$ cat src/rtl/fft_window_loader.sv
// fft_window_loader: front end of the 2048-point in-place DIT FFT.
// Takes real ADC samples, optionally applies a Hann window read from an
// external registered LUT, and writes {re, im=0} words into the FFT working
// RAM at bit-reversed addresses. Pulses fft_start when a frame is loaded, then
// refuses input until fft_done.
// Build option: define FFT_LOADER_HANN_EN to enable the windowed multiply;
// without it the window is rectangular and no multiplier is built.
module fft_window_loader #(
  parameter int width  = 16,
  parameter int N_LOG2 = 11
) (
  input  logic                    clk,
  input  logic                    reset_n,
  input  logic                    sample_valid,
  input  logic signed [width-6:0] sample,
  output logic                    sample_ready,
  output logic [N_LOG2-1:0]       win_idx,
  input  logic [width-1:0]        win_coef,
  output logic                    wr_en,
  output logic [N_LOG2-1:0]       wr_adr,
  output logic [2*width-1:0]      wr_data,
  output logic                    fft_start,
  input  logic                    fft_done,
  output logic                    busy,
  output logic                    overrun
);

  localparam int SW = width - 5;  // sample width

  typedef enum logic [1:0] {
    FILL,
    FLUSH,
    START,
    WAIT
  } state_t;

  state_t                  state, state_nxt;
  logic [N_LOG2-1:0]       count;
  logic [N_LOG2-1:0]       count_rev;
  logic                    accept;
  logic signed [SW-1:0]    s1_sample;
  logic [N_LOG2-1:0]       s1_adr;
  logic                    v1;
  logic signed [SW-1:0]    re_w;
  logic [width-1:0]        re_ext;

  assign accept = sample_valid && (state == FILL);

  // Bit-reverse the sample index to get the DIT input ordering.
  always_comb begin
    for (int i = 0; i < N_LOG2; i++) begin
      count_rev[i] = count[N_LOG2-1-i];
    end
  end

`ifdef FFT_LOADER_HANN_EN
  logic signed [width:0]    coef_ext;
  logic signed [SW+width:0] product;
  logic                     unused_prod_bits;

  // LUT is addressed with the index being accepted so its registered output
  // lines up with stage 1 on the following cycle.
  assign win_idx  = (state == FILL) ? count : '0;
  assign coef_ext = {1'b0, win_coef};
  assign product  = s1_sample * coef_ext;
  // Arithmetic shift right by width: the slice floors toward -inf and the
  // result is guaranteed to fit in the sample width.
  assign re_w     = product[SW+width-1:width];
  assign unused_prod_bits = ^{product[SW+width], product[width-1:0]};
`else
  logic unused_coef;

  assign win_idx     = '0;
  assign re_w        = s1_sample;
  assign unused_coef = ^win_coef;
`endif

  assign re_ext = {{(width-SW){re_w[SW-1]}}, re_w};

  // State register.
  // NOTE: sequential state is assigned with <= so every flop samples
  // pre-edge values regardless of statement order.
  always_ff @(posedge clk or negedge reset_n) begin
    if (!reset_n) state <= FILL;
    else          state <= state_nxt;
  end

  // Next-state and state-decoded outputs.
  // NOTE: every output gets a default before the case so no path leaves a
  // signal unassigned, which would infer a latch.
  always_comb begin
    state_nxt    = state;
    sample_ready = 1'b0;
    fft_start    = 1'b0;
    busy         = 1'b0;
    case (state)
      FILL: begin
        sample_ready = 1'b1;
        if (sample_valid && (count == '1)) state_nxt = FLUSH;
      end
      FLUSH: begin
        // Final write is on the bus once stage 1 has emptied.
        if (wr_en && !v1) state_nxt = START;
      end
      START: begin
        fft_start = 1'b1;
        state_nxt = WAIT;
      end
      WAIT: begin
        busy = 1'b1;
        if (fft_done) state_nxt = FILL;
      end
      default: state_nxt = FILL;
    endcase
  end

  // Sample index counter; wraps to 0 after the last index of a frame.
  always_ff @(posedge clk or negedge reset_n) begin
    if (!reset_n) begin
      count <= '0;
    end else if (accept) begin
      count <= count + 1'b1;
    end else if (state == WAIT && fft_done) begin
      count <= '0;
    end
  end

  // Stage 1: capture sample and its bit-reversed destination.
  always_ff @(posedge clk or negedge reset_n) begin
    if (!reset_n) begin
      s1_sample <= '0;
      s1_adr    <= '0;
      v1        <= 1'b0;
    end else begin
      v1 <= accept;
      if (accept) begin
        s1_sample <= sample;
        s1_adr    <= count_rev;
      end
    end
  end

  // Stage 2: windowed word onto the RAM write port.
  always_ff @(posedge clk or negedge reset_n) begin
    if (!reset_n) begin
      wr_en   <= 1'b0;
      wr_adr  <= '0;
      wr_data <= '0;
    end else begin
      wr_en <= v1;
      if (v1) begin
        wr_adr  <= s1_adr;
        wr_data <= {re_ext, {width{1'b0}}};
      end
    end
  end

  // Sticky overrun: any sample offered while not ready is lost.
  always_ff @(posedge clk or negedge reset_n) begin
    if (!reset_n)                         overrun <= 1'b0;
    else if (sample_valid && !sample_ready) overrun <= 1'b1;
  end

endmodule
$ cat config.mk
export PLATFORM = asap7
export DESIGN_NAME = fft_window_loader
export DESIGN_NICKNAME = d
export VERILOG_FILES = /design/src/rtl/fft_window_loader.sv
export SDC_FILE = /design/constraint.sdc
export NUM_CORES = 1
export LEC_CHECK = 0
export ABC_AREA = 1
export BUFFER_PORTS_ARGS = -buffer_cell BUFx2_ASAP7_75t_R
export CAP_MARGIN = 10
export CORE_MARGIN = 1
export CORE_UTILIZATION = 59
export CORNER = BC
export CTS_BUF_LIST = BUFx2_ASAP7_75t_R
export DETAILED_ROUTE_END_ITERATION = 16
export PLACE_DENSITY = 0.95
export SYNTH_ARGS = -nofsm -noshare
export SYNTH_HDL_FRONTEND = slang
export SYNTH_SLANG_ARGS = --single-unit
$ cat constraint.sdc
# times in ps, capacitances in fF
create_clock -name clk -period 441 [get_ports clk]
set_input_delay 0 -clock clk [delete_from_list [all_inputs] [get_ports clk]]
set_output_delay 0 -clock clk [all_outputs]
set_load 1 [all_outputs]
* Yosys cells after proc, flatten, opt, wreduce, memory -nomap -nowiden
Cells that the tools add are included.
** Word-level totals
- Register bits :: 60
- Bits in writable memories :: 0
- Memories :: 0
- Input port bits :: 31
- Bits in latches :: 0
- ROM bits :: 0
** Operators by class
- Muxes and demuxes :: 9
- Shift-type cells :: 0
- Magnitude comparators :: 0
- Divide/modulo/power cells :: 0
- Multiply operators :: 0
- Bitwise gates (word level) :: 0
- Reductions and logical operators :: 10
- Eq/ne operators :: 7
- Add/subtract/negate cells :: 1
** Operators by type and width (count)
- 11-bit 2-to-1 mux :: 2
- 11-bit by 1-bit adder with 11-bit output (second input constant) :: 1
- 11-bit equality test (second input constant) :: 1
- 2-bit one-hot mux with 4 select lines :: 1
- 2-bit 2-to-1 mux :: 3
- 1-bit logical AND :: 5
- 2-bit equality test (second input constant) :: 2
- 2-bit inequality test (second input constant) :: 2
- 1-bit 2-to-1 mux :: 3
- 3-bit AND reduction :: 1
- 2-bit by 1-bit equality test with 1-bit output (second input constant) :: 1
- 1-bit logical NOT :: 2
- 2-bit logical NOT :: 1
- 2-bit by 1-bit inequality test with 1-bit output (second input constant) :: 1
- 2-bit nonzero test :: 1

* Logic depth before layout (Yosys ltp)
Gate-level depths: netlist of the first run.
- Depth in word-level cells :: 4
- Gate-level depth with buffers :: 8
- Mapped depth without buffers :: 6

* Worst setup path before layout of the first run
OpenSTA, ideal clock, no wires.
- Path type :: reg2reg
- Start :: reg count[1]
- End :: reg count[8]
- Stages on the path, launching flop included :: 7
- Library setup time :: 14.9 ps
- Data arrival time :: 144.9 ps
- Required time :: 426.1 ps
- Period minus slack after synthesis :: 159.8 ps
- Path buffers :: 0
- Path slack :: 281.2 ps
- Path through :: DFFASRHQNx1 -> NOR2x1 -> NAND2x2 -> NOR2x1 -> AOI21x1 -> NOR2x1 -> NOR2x1
** Between the ends
- Longest elaborated chain between the ends :: 2
** RTL lines
- start: declaration :: RTL line 38 : logic [N_LOG2-1:0] count;
- start signal: assignment :: RTL line 122 : count <= count + 1'b1;
- 11-bit by 1-bit adder with 11-bit output :: RTL line 122
- 11-bit 2-to-1 mux :: RTL line 121 : end else if (accept) begin
No other way between the ends.
A chain may end at the register's enable or synchronous reset.

* Worst setup path in the final report of the first run
- Start :: reg state[1]
- End :: reg count[10]
** Between the ends
- Longest elaborated chain between the ends :: 3
- Elaborated cells on any way between the ends :: 6
- Those cells by class :: eq/ne: 1; mux: 1; reduce/logical: 4
** RTL lines
- start: declaration :: RTL line 37 : state_t state, state_nxt;
- start signal: assignment :: RTL line 85 : else state <= state_nxt;
- 2-bit equality test / 2-bit logical NOT (equally long branches) :: RTL line 123, 47
- 1-bit logical AND (on tied branches) :: RTL line 123, 47
- 2-bit nonzero test (no line) / 11-bit 2-to-1 mux (equally long branches)
Parallel ways exist; a longest one is shown, timed or not.

==> results of run 1 <==
## synthesized netlist by cell type (all sizes together) (2+ instances only)
cell type,instances
OA21,4
XNOR2,2
NAND2,13
OAI21,9
AND2,2
BUF,43
INV,41
AO21,45
NOR2,53
AOI21,5
DFFASRHQN,60
AND3,5
## cells by family (layout without fill, tap and decap cells)
family                 Yosys count  in the layout
XOR/XNOR                         3              3
AO/OA/AOI/OAI                   66             66
other                            2             87
AND/OR/NAND/NOR                 77             77
flip-flops                      60             60
buffers and inverters           84            149
## worst register-to-register path, stage by stage (launching register included)
cell and delay [ps]:
DFFASRHQNx1 63, AND3x4 49, INVx8 25, NAND2x2 17, INVx4 15, AOI21x1 12, OAI21x1 12
## sequential cells by signal (all words and copies together) (netlist names)
register  count
overrun       1
wr_en         1
wr_data      11
s1_adr       11
count        11
re_w         11
wr_adr       11
v1            1
state         2
## path summary, 6_finish.rpt
check | to | slack, ps
worst max-delay path | count[10] | 235
worst min-delay path | re_w[2] | 0.8
worst max register to register | count[10] | 235
worst min register to register | count[10] | 42
max in group asynchronous | count[10] | 384
min in group asynchronous | wr_data[16] | 10
## cell type report
cell class	instances	area, um2
Multi-Input combinational cell	146	14.0
Tap cell	62	1.81
Tie cell	87	3.81
Clock inverter	5	0.306
Timing Repair Buffer	94	6.87
Sequential cell	60	22.7
Fill cell	283	18.4
Inverter	41	1.94
Clock buffer	9	0.656
## metal layers
layer  track usage (%)  wire (um)
M7                   0          0
M6                   0          0
M5                4.97         55
M4                2.61        100
M3                21.3        466
M2                19.2        252
## what timing repair did
action	CTS	global route
hold buffers	42	5
setup buffers	0	0
endpoints found under the hold margin	64	7
## through the flow
| stage | area, um2 | std cells |
|---|---|---|
| finish | 52.2 | 504 |
| global route | 52.2 | 504 |
| CTS | 51.8 | 499 |
| detailed placement | 47.8 | 443 |
| global placement | 47.8 | 443 |
| floorplan | 45.9 | 377 |
## where the power goes
group | switching (mW) | leakage [nW] | internal [mW] | total, mW
clock network | 0.0761 | 0.571 | 0.0312 | 0.107
registers | 0.00000000000000000497 | 6.76 | 0.137 | 0.137
logic | 0.0141 | 18.9 | 0.00699 | 0.0212
==> impl_results.md, run 1 <==
* Unrepaired setup endpoints after global routing: false
* Hold depth at 5
* Post-DR wirelength/cell at 1.73 um
* Pre-antenna DRT Iters at 4
* Fmax achieved at 4840 MHz
* Total clock sinks at 60
* Clock Root Buffer: BUFx2
* Final Max Slew Viols at 0
* Final Worst Setup Slack at 235 ps
* Final setup skew at 3.68 ps
* Synth area leaders: DFFASRHQNx1, NOR2x1, AO21x1
* Max Cap Viol at 0
* Async set or reset register ratio after synthesis at 100%
* Post-Syn Area at 42.2 um2
* Reg2reg path depth at 6
* Crit. Startpoint: state[1]
* Util after Layout at 74.0%
* Cell family with most CP delay: flip-flops
* Stages on the worst setup path at 6
* Pin count of the biggest net entering global routing at 61
* TritonCTS clock tree: built
* Initial core utilization at 59.9%
* Most frequent cells in the layout: BUFx2, DFFASRHQNx1, TIEHIx1
* Tot Pwr at 266 uW
* DR vias/cell at 6.04
* Post-Syn Instances at 292
* Global-route wire length before repair at 1370 um
* DRT antenna net count at 0
* Distinct cell type count after synthesis at 29
* CP endpoint kind: flip-flop
* # resized after CTS at 0
* Worst Path Required at 472 ps
* Status: completed
* WS Path Type: reg -> reg
* Initial DRC Count at 95
* Min-delay src: sample[2]
* Warnings, synthesis at 1
* # rows at 31
* Sequential area share after synthesis at 53.9%
* Post-DP HPWL at 495 um
* Crit Path Max Fanout at 44
* Maximum clock path buffer count at 2
* Die W at 10.5 um
* Fin crit period at 206 ps
* Synth-to-Final Area Change at 23.5%
* Die Y at 10.5 um
* Register bit total from synthesis at 60
* Vias at 3043
* Final Hold Viols at 0
* Most common cell after layout, fill and taps aside: BUFx2
* Slowest stage delay, CP at 63 ps
* Antenna cells at 0
* GRT Total Usage at 9.85%
* Buf+Inv Stages, Crit Path at 2
* Input/output buffers at 46
* Crit path arrival time at 238 ps
* Fraction of layout cells with a size suffix above 1 at 28.1%
* Yosys top cell by area: DFFASRHQNx1
* GP Congestion at 0.505
* Power Density at 5100 nW/um2
* DIE AREA at 109 um2
* Period Utilization, post-route at 46.8%
* Final #Nets at 470
* Routed WL at 874 um
* Peak supply drop at 1.39 mV
* Dominant synthesized flop cell: DFFASRHQNx1
* Worst-Margin Slew at 204 ps
* Compound-Gate Fraction of Synth Area at 15.2%
* Hold slack at 0.757 ps
* Htree depth at 3
* Startpoint Class: flip-flop
* CTS Buf Count at 9
* Simple-Gate Fraction of Synth Area at 16.9%
* Skew-Pair Late Insertion Delay at 46 ps
* Min-delay worst type: in -> reg
* Drt drc at 0
* Xor and xnor area share after synthesis at 1.14%
* Worst slack, placed at 239 ps
* Vias in the first global route at 2815
* Synthesized area per cell at 0.145 um2
* Reg-to-Reg Start: state[1]
* Top cell type's share of synthesized area at 53.9%
* LEAKAGE at 26.3 nW
* Reg clk slew, reported paths at 23 ps
* Adder-Cell Fraction of Synth Area at 0%
* Number of top-level pins at 90
* Largest family of logic cells by synthesized area: simple AND/OR/NAND/NOR gates
* Setup TNS at 0 ps
* Setup-failing EPs final at 0
* Max stage delay cell, worst path: DFFASRHQNx1
* Crit path cell chain: AND3x4, INVx8, NAND2x2, INVx4, AOI21x1, OAI21x1
* Core ar. at 70.5 um2
* Total global routing overflow at 0
* Slew HR at 36.2%
Power figures use the tool's default switching activity.
==> run 2, diff against run 1 <==
- CORE_UTILIZATION: 59 -> 50
- PLACE_DENSITY: 0.95 -> 0.88
- clock period: 441 -> 170 ps (I/O delays scaled with it)
==> run 2 against run 1 <==
Effect of this change: fmax up 26%; cell area increased by 4.2%; routed wire length down 13%; via count decreased by 5.8%; clock power rose to 2.8 times the previous value; utilization down 7.2 points; largest power group unchanged; combinational power grew to 2.7 times the previous value; clock skew is 0.30 ps higher; hold slack better by 1.4 ps; setup slack got worse by 230 ps.
==> impl_results.md, run 2 (synthesized netlist as in run 1, its figures left out) <==
* Status: completed
* Maximum clock path buffer count at 2 (unchanged)
* Post-DR wirelength/cell at 1.45 um (-17%)
* Synth-to-Final Area Change at 28.7%
* Peak supply drop at 3.54 mV (+150%)
* Total clock sinks at 60 (unchanged)
* CTS Buf Count at 9 (unchanged)
* Die Y at 11.2 um (+7.0%)
* Crit path arrival time at 197 ps (-41 ps)
* TritonCTS clock tree: built
* Pre-antenna DRT Iters at 3 (-1)
* Fraction of layout cells with a size suffix above 1 at 31.2% (+3.1 points)
* Skew-Pair Late Insertion Delay at 45 ps (about the same)
* Min-delay src: sample[2]
* Core ar. at 81.3 um2 (+15%)
* DR vias/cell at 5.43 (-10%)
* NetSw at 234 uW (+160%)
* Clock Root Buffer: BUFx2
* Pin count of the biggest net entering global routing at 61 (unchanged)
* Global-route wire length before repair at 1250 um (-8.6%)
* Setup-failing EPs final at 0 (unchanged)
* Final setup skew at 3.98 ps (+0.303 ps)
* Post-DP HPWL at 510 um (+3.0%)
* Setup TNS at 0 ps (unchanged)
* Final Max Slew Viols at 0 (unchanged)
* Startpoint Class: flip-flop
* Input/output buffers at 46 (unchanged)
* Comb pwr share at 8.0% (about the same)
* CP endpoint kind: flip-flop
* Reg-to-Reg Start: state[0]
* Initial DRC Count at 61 (-36%)
* Slew HR at 35.1% (-1.1 points)
* # rows at 33 (+6.5%)
* Initial core utilization at 51.9% (-8.0 points)
* Final Hold Viols at 0 (unchanged)
* Crit path cell chain: AND3x4, BUFx12f, BUFx6f, NOR2x1, AO21x1, BUFx2
* Clock Power Share at 41.7% (+1.4 points)
* DRT antenna net count at 0 (unchanged)
* Antenna cells at 0 (unchanged)
* Min-delay worst type: in -> reg
* Routed WL at 764 um (-13%)
* Flop pwr share at 50.3% (-1.4 points)
* Worst Path Required at 203 ps (-269 ps)
* Reg clk slew, reported paths at 23 ps (about the same)
* Number of top-level pins at 90 (unchanged)
* Fin crit period at 164 ps (-42.7 ps)
* Power Density at 13100 nW/um2 (+160%)
* Cell area after placement at 49.2 um2 (+2.9%)
* Max Cap Viol at 0 (unchanged)
* Crit Path Max Fanout at 14 (-68%)
* Fin area at 54.3 um2 (+4.2%)
* Crit. Startpoint: state[0]
* Die W at 11.2 um (+7.0%)
* DIE AREA at 125 um2 (+14%)
* GRT Total Usage at 7.80% (-2.0 points)
* Sw Share at 33.0% (-0.90 points)
* Final #Nets at 488 (+3.8%)
* Most frequent cells in the layout: BUFx2, DFFASRHQNx1, TIEHIx1
* GP Congestion at 0.505 (about the same)
* Period Utilization, post-route at 96.3% (+50 points)
* Drt drc at 0 (unchanged)
* Max stage delay cell, worst path: DFFASRHQNx1
* Most common cell after layout, fill and taps aside: BUFx2
* Vias at 2867 (-5.8%)
* Worst-Margin Slew at 208 ps (+3.63 ps)
* Htree depth at 3 (unchanged)
* WS Path Type: reg -> reg
* Unrepaired setup endpoints after global routing: false
* LEAKAGE at 28.9 nW (+9.8%)
* Fmax achieved at 6110 MHz (+26%)
* Total global routing overflow at 0 (unchanged)
* Slowest stage delay, CP at 47 ps (-16 ps)
* P_int at 475 uW (+170%)
* Vias in the first global route at 2782 (-1.2%)
run 2: repair_timing:
action	4_1_cts	5_1_grt
endpoints found under the hold margin	82	4
resized for setup	0	1
setup buffers	0	2
hold buffers	47	4
endpoints found under the setup margin	0	4
run 2: critical path, delay by kind of cell (launching register included):
kind	cells	cell delay, ps
and+or+nand+nor	2	39
buffers and inverters	3	49
AOI/OAI and AO/OA	1	12
DFF	1	47
run 2: final timing paths:
path                                   to  slack [ps]  cells after the start
worst min register to register   count[3]          41                      1
worst max register to register    re_w[1]           6                      6
worst min-delay path              re_w[2]           2                      5
max in group asynchronous       count[10]          89                      5
min in group asynchronous           wr_en          30                      5
worst max-delay path              re_w[1]           6                      6
run 2: power by group through the flow:
| stage | Clock, mW | Sequential [mW] | Combinational [mW] |
|---|---|---|---|
| 2_1_floorplan | 0 | 0.368 | 0.0302 |
| 3_3_place_gp | 0 | 0.368 | 0.0364 |
| 3_5_place_dp | 0 | 0.368 | 0.0366 |
| 4_1_cts | 0.295 | 0.357 | 0.0530 |
| 5_1_grt | 0.315 | 0.357 | 0.0609 |
| 6_report | 0.296 | 0.357 | 0.0570 |
run 2: metrics by stage:
step	setup WS [ps]	cells	utilization [%]	power, mW	hold WS, ps
after floorplan	10.2	377	-	0.398	-16.9
after global placement	18.7	459	60.5	0.404	14.8
after detailed placement	16.1	459	60.5	0.405	14.8
after CTS	6.17	522	66.1	0.705	0.0812
after global routing	1.73	528	66.8	0.732	0.130
final	6.21	528	66.8	0.710	2.12
run 2: area by class of cell:
class	count	area (um2)
multi-input cells	146	14.0
clock inverters	5	0.350
well taps	66	1.92
repair buffers	112	8.73
flip-flops and latches	60	22.7
fillers	374	27.0
clock buffers	11	0.802
tie cells	87	3.81
inverters	41	1.94
run 2: metal layers:
layer / wire [um] / part of all wire [%] / global-route usage [%]
M2: 250 / 33 / 15.8
M3: 387 / 51 / 16.0
M4: 77 / 10 / 2.79
M5: 49 / 6.4 / 3.74
M6: 0 / 0 / 0
M7: 0 / 0 / 0
==> run 3, diff against run 2 <==
- ABC_AREA: 1 -> not set
- CORE_UTILIZATION: 50 -> 49
- PLACE_DENSITY: 0.88 -> 0.87
- SKIP_LAST_GASP: not set -> 1
==> run 3 against run 2 <==
Effect of this change: hold slack lost 0.19 ps; synthesized cell count down 1.7%; clock skew up 0.057 ps; via count up 3.8%; first-iteration DRC count rose by 59%; highest routed layer unchanged.
==> impl_results.md, run 3 <==
* Register bit total from synthesis at 60 (unchanged)
* Most common cell on crit path: OR4x1
* Tot Pwr at 2.39 mW (+240%)
* Async set or reset register ratio after synthesis at 100% (unchanged)
* Most common cell after layout, fill and taps aside: BUFx2
* Clock Root Buffer: BUFx2
* Worst-Margin Slew at 69.5 ps (-138 ps)
* GRT Total Usage at 8.16% (+0.36 points)
* CTS Buf Count at 9 (unchanged)
* Warnings, synthesis at 1 (unchanged)
* Unrepaired setup endpoints after global routing: true
* Core ar. at 81.8 um2 (+0.59%)
* DR vias/cell at 5.71 (+5.2%)
* Sequential area share after synthesis at 54.4% (+0.54 points)
* Post-DP HPWL at 533 um (+4.5%)
* Status: completed
* Global-route wire length before repair at 1310 um (+4.6%)
* Startpoint Class: flip-flop
* Comb pwr share at 46.3% (+38 points)
* DRT antenna net count at 0 (unchanged)
* CP endpoint kind: flip-flop
* Skew-Pair Late Insertion Delay at 45 ps (about the same)
* P_int at 1.53 mW (+220%)
* Hold path endpoint: re_w[0]
* Distinct cell type count after synthesis at 27 (-6.9%)
* Top cell type's share of synthesized area at 54.4% (+0.54 points)
* Most frequent cells in the layout: BUFx2, DFFASRHQNx1, TIEHIx1
* Slew HR at 78.3% (+43 points)
* Max Cap Viol at 0 (unchanged)
* DR WL M3 at 421 um (+8.8%)
* GP Congestion at 0.523 (+3.4%)
* Total global routing overflow at 0 (unchanged)
* Sw Share at 36.1% (+3.1 points)
* Most numerous cell in the Yosys netlist: DFFASRHQNx1
* LEAKAGE at 25.4 nW (-12%)
* Worst Path Required at 202 ps (about the same)
* Power Density at 44000 nW/um2 (+240%)
* Initial DRC Count at 97 (+59%)
* WS Path Type: reg -> reg
* Final Max Slew Viols at 0 (unchanged)
* Input/output buffers at 46 (unchanged)
* Synthesized area per cell at 0.146 um2 (+0.72%)
* Fin crit period at 166 ps (+1.97 ps)
* Final #Nets at 482 (-1.2%)
* DIE AREA at 126 um2 (+0.84%)
* Die W at 11.2 um (+0.42%)
* Total clock sinks at 60 (unchanged)
* Htree depth at 3 (unchanged)
* NetSw at 863 uW (+270%)
* Pre-antenna DRT Iters at 4 (+1)
* Antenna cells at 0 (unchanged)
* Reg-to-Reg Start: count[3]
* Fraction of layout cells with a size suffix above 1 at 38.7% (+7.5 points)
* Synth area leaders: DFFASRHQNx1, OA21x2, NAND2x1
* Commonest cells in the netlist: DFFASRHQNx1, BUFx2, INVx1, NAND2x1, OA21x2
* Period Utilization, post-route at 97.5% (+1.2 points)
* Final Hold Viols at 0 (unchanged)
* Vias at 2975 (+3.8%)
* # rows at 33 (unchanged)
* Drt drc at 0 (unchanged)
* Post-Syn Area at 41.8 um2 (-1.0%)
* Flop pwr share at 41.7% (-8.6 points)
* R2R Setup Slk at 4 ps (-2 ps)
* Setup-failing EPs final at 0 (unchanged)
* Crit Path Max Fanout at 3 (-11)
* Cell area after placement at 49.2 um2 (about the same)
* Clock Power Share at 12.0% (-30 points)
* Fmax achieved at 6030 MHz (-1.2%)
* Peak supply drop at 10.5 mV (+200%)
* Crit path cell chain: OR4x1, OR4x2, OR4x1, NAND2x1
* R2R Path End: state[0]
* Vias in the first global route at 2837 (+2.0%)
* Setup TNS at 0 ps (unchanged)
* Post-Syn Instances at 287 (-1.7%)
* Final setup skew at 4.04 ps (+0.0570 ps)
* Number of top-level pins at 90 (unchanged)
* Min-delay src: sample[0]
* Hold depth at 5 (unchanged)
* Yosys top cell by area: DFFASRHQNx1
* Util after Layout at 66.4% (-0.38 points)
* Slowest stage delay, CP at 46 ps (-2 ps)
* Post-DR wirelength/cell at 1.57 um (+8.4%)
* Die Y at 11.2 um (+0.42%)
* Crit path arrival time at 198 ps (about the same)
* Maximum clock path buffer count at 2 (unchanged)
* Pin count of the biggest net entering global routing at 40 (-34%)
* Dominant synthesized flop cell: DFFASRHQNx1
* WL M4 at 93 um (+21%)
* M2 WL at 252 um (+0.80%)
* Min-delay worst type: in -> reg
* Initial core utilization at 51.1% (-0.82 points)
* Synth-to-Final Area Change at 30.0%
* Reg clk slew, reported paths at 24 ps (about the same)
* Fin area at 54.3 um2 (about the same)
* Routed WL at 817 um (+6.9%)
* TritonCTS clock tree: built
* Reg2reg path depth at 4 (-2)
* Max stage delay cell, worst path: DFFASRHQNx1
-- run 3: worst max path at each step --
stage / to / slack [ps] / start / cells past startpoint
4_1_cts: count[1] / 2 / state[1] / 6
5_1_grt: fft_start / -1 / state[1] / 4
3_5_place_dp: state[0] / 1 / count[7] / 4
2_1_floorplan: state[0] / -17 / count[0] / 5
3_3_place_gp: state[0] / 5 / count[7] / 4
6_report: state[0] / 4 / count[3] / 4
-- run 3: repair_timing --
action	CTS	global route
hold endpoints to repair	42	2
hold buffers	44	2
resized for setup	0	3
cloned	0	1
setup buffers	1	2
setup endpoints to repair	1	16
-- run 3: cells by family (layout without fill, tap and decap cells) --
family	Yosys count	after routing	synth area share, %
AND/OR/NAND/NOR	70	70	15.4
buffers and inverters	86	168	12.5
AO/OA/AOI/OAI	69	70	17.5
other	2	87	0.209
flip-flops	60	60	54.4
-- run 3: layer usage --
metal	part of all wire [%]	GRT usage, %
M7	0	0
M6	0	0
M5	6.0	3.52
M4	11	3.07
M3	52	17.0
M2	31	16.5
-- run 3: worst max-delay path: cells and delay by family (launching register included) --
kind / cells / cell delay, ps
simple gates: 4 / 107
flops: 1 / 46
-- run 3: final cells by class --
cell class | count | area [um2]
sequential | 60 | 22.7
multi-input combinational | 140 | 14.0
timing repair buffer | 112 | 8.98
inverter | 41 | 1.84
clock buffer | 9 | 0.656
tap | 66 | 1.92
clock inverter | 6 | 0.408
tie | 87 | 3.81
fill | 312 | 27.5
-- run 3: per-stage QoR --
step | hold slack [ps] | setup WS (ps) | std cells
after floorplan | -16.9 | -16.7 | 372
after global placement | 11.7 | 5.10 | 456
after detailed placement | 11.8 | 1.46 | 456
after CTS | 0.0656 | 2.39 | 516
after global routing | 0.532 | -1.04 | 521
final | 1.93 | 4.24 | 521
-- run 3: power groups by stage --
stage          Combinational (mW)  Sequential [mW]  Clock, mW
3_5_place_dp                0.998             1.01          0
6_report                     1.11            0.998      0.286
3_3_place_gp                0.981             1.01          0
2_1_floorplan               0.761             1.01          0
4_1_cts                      1.06            0.996      0.285
5_1_grt                      1.16             1.01      0.302
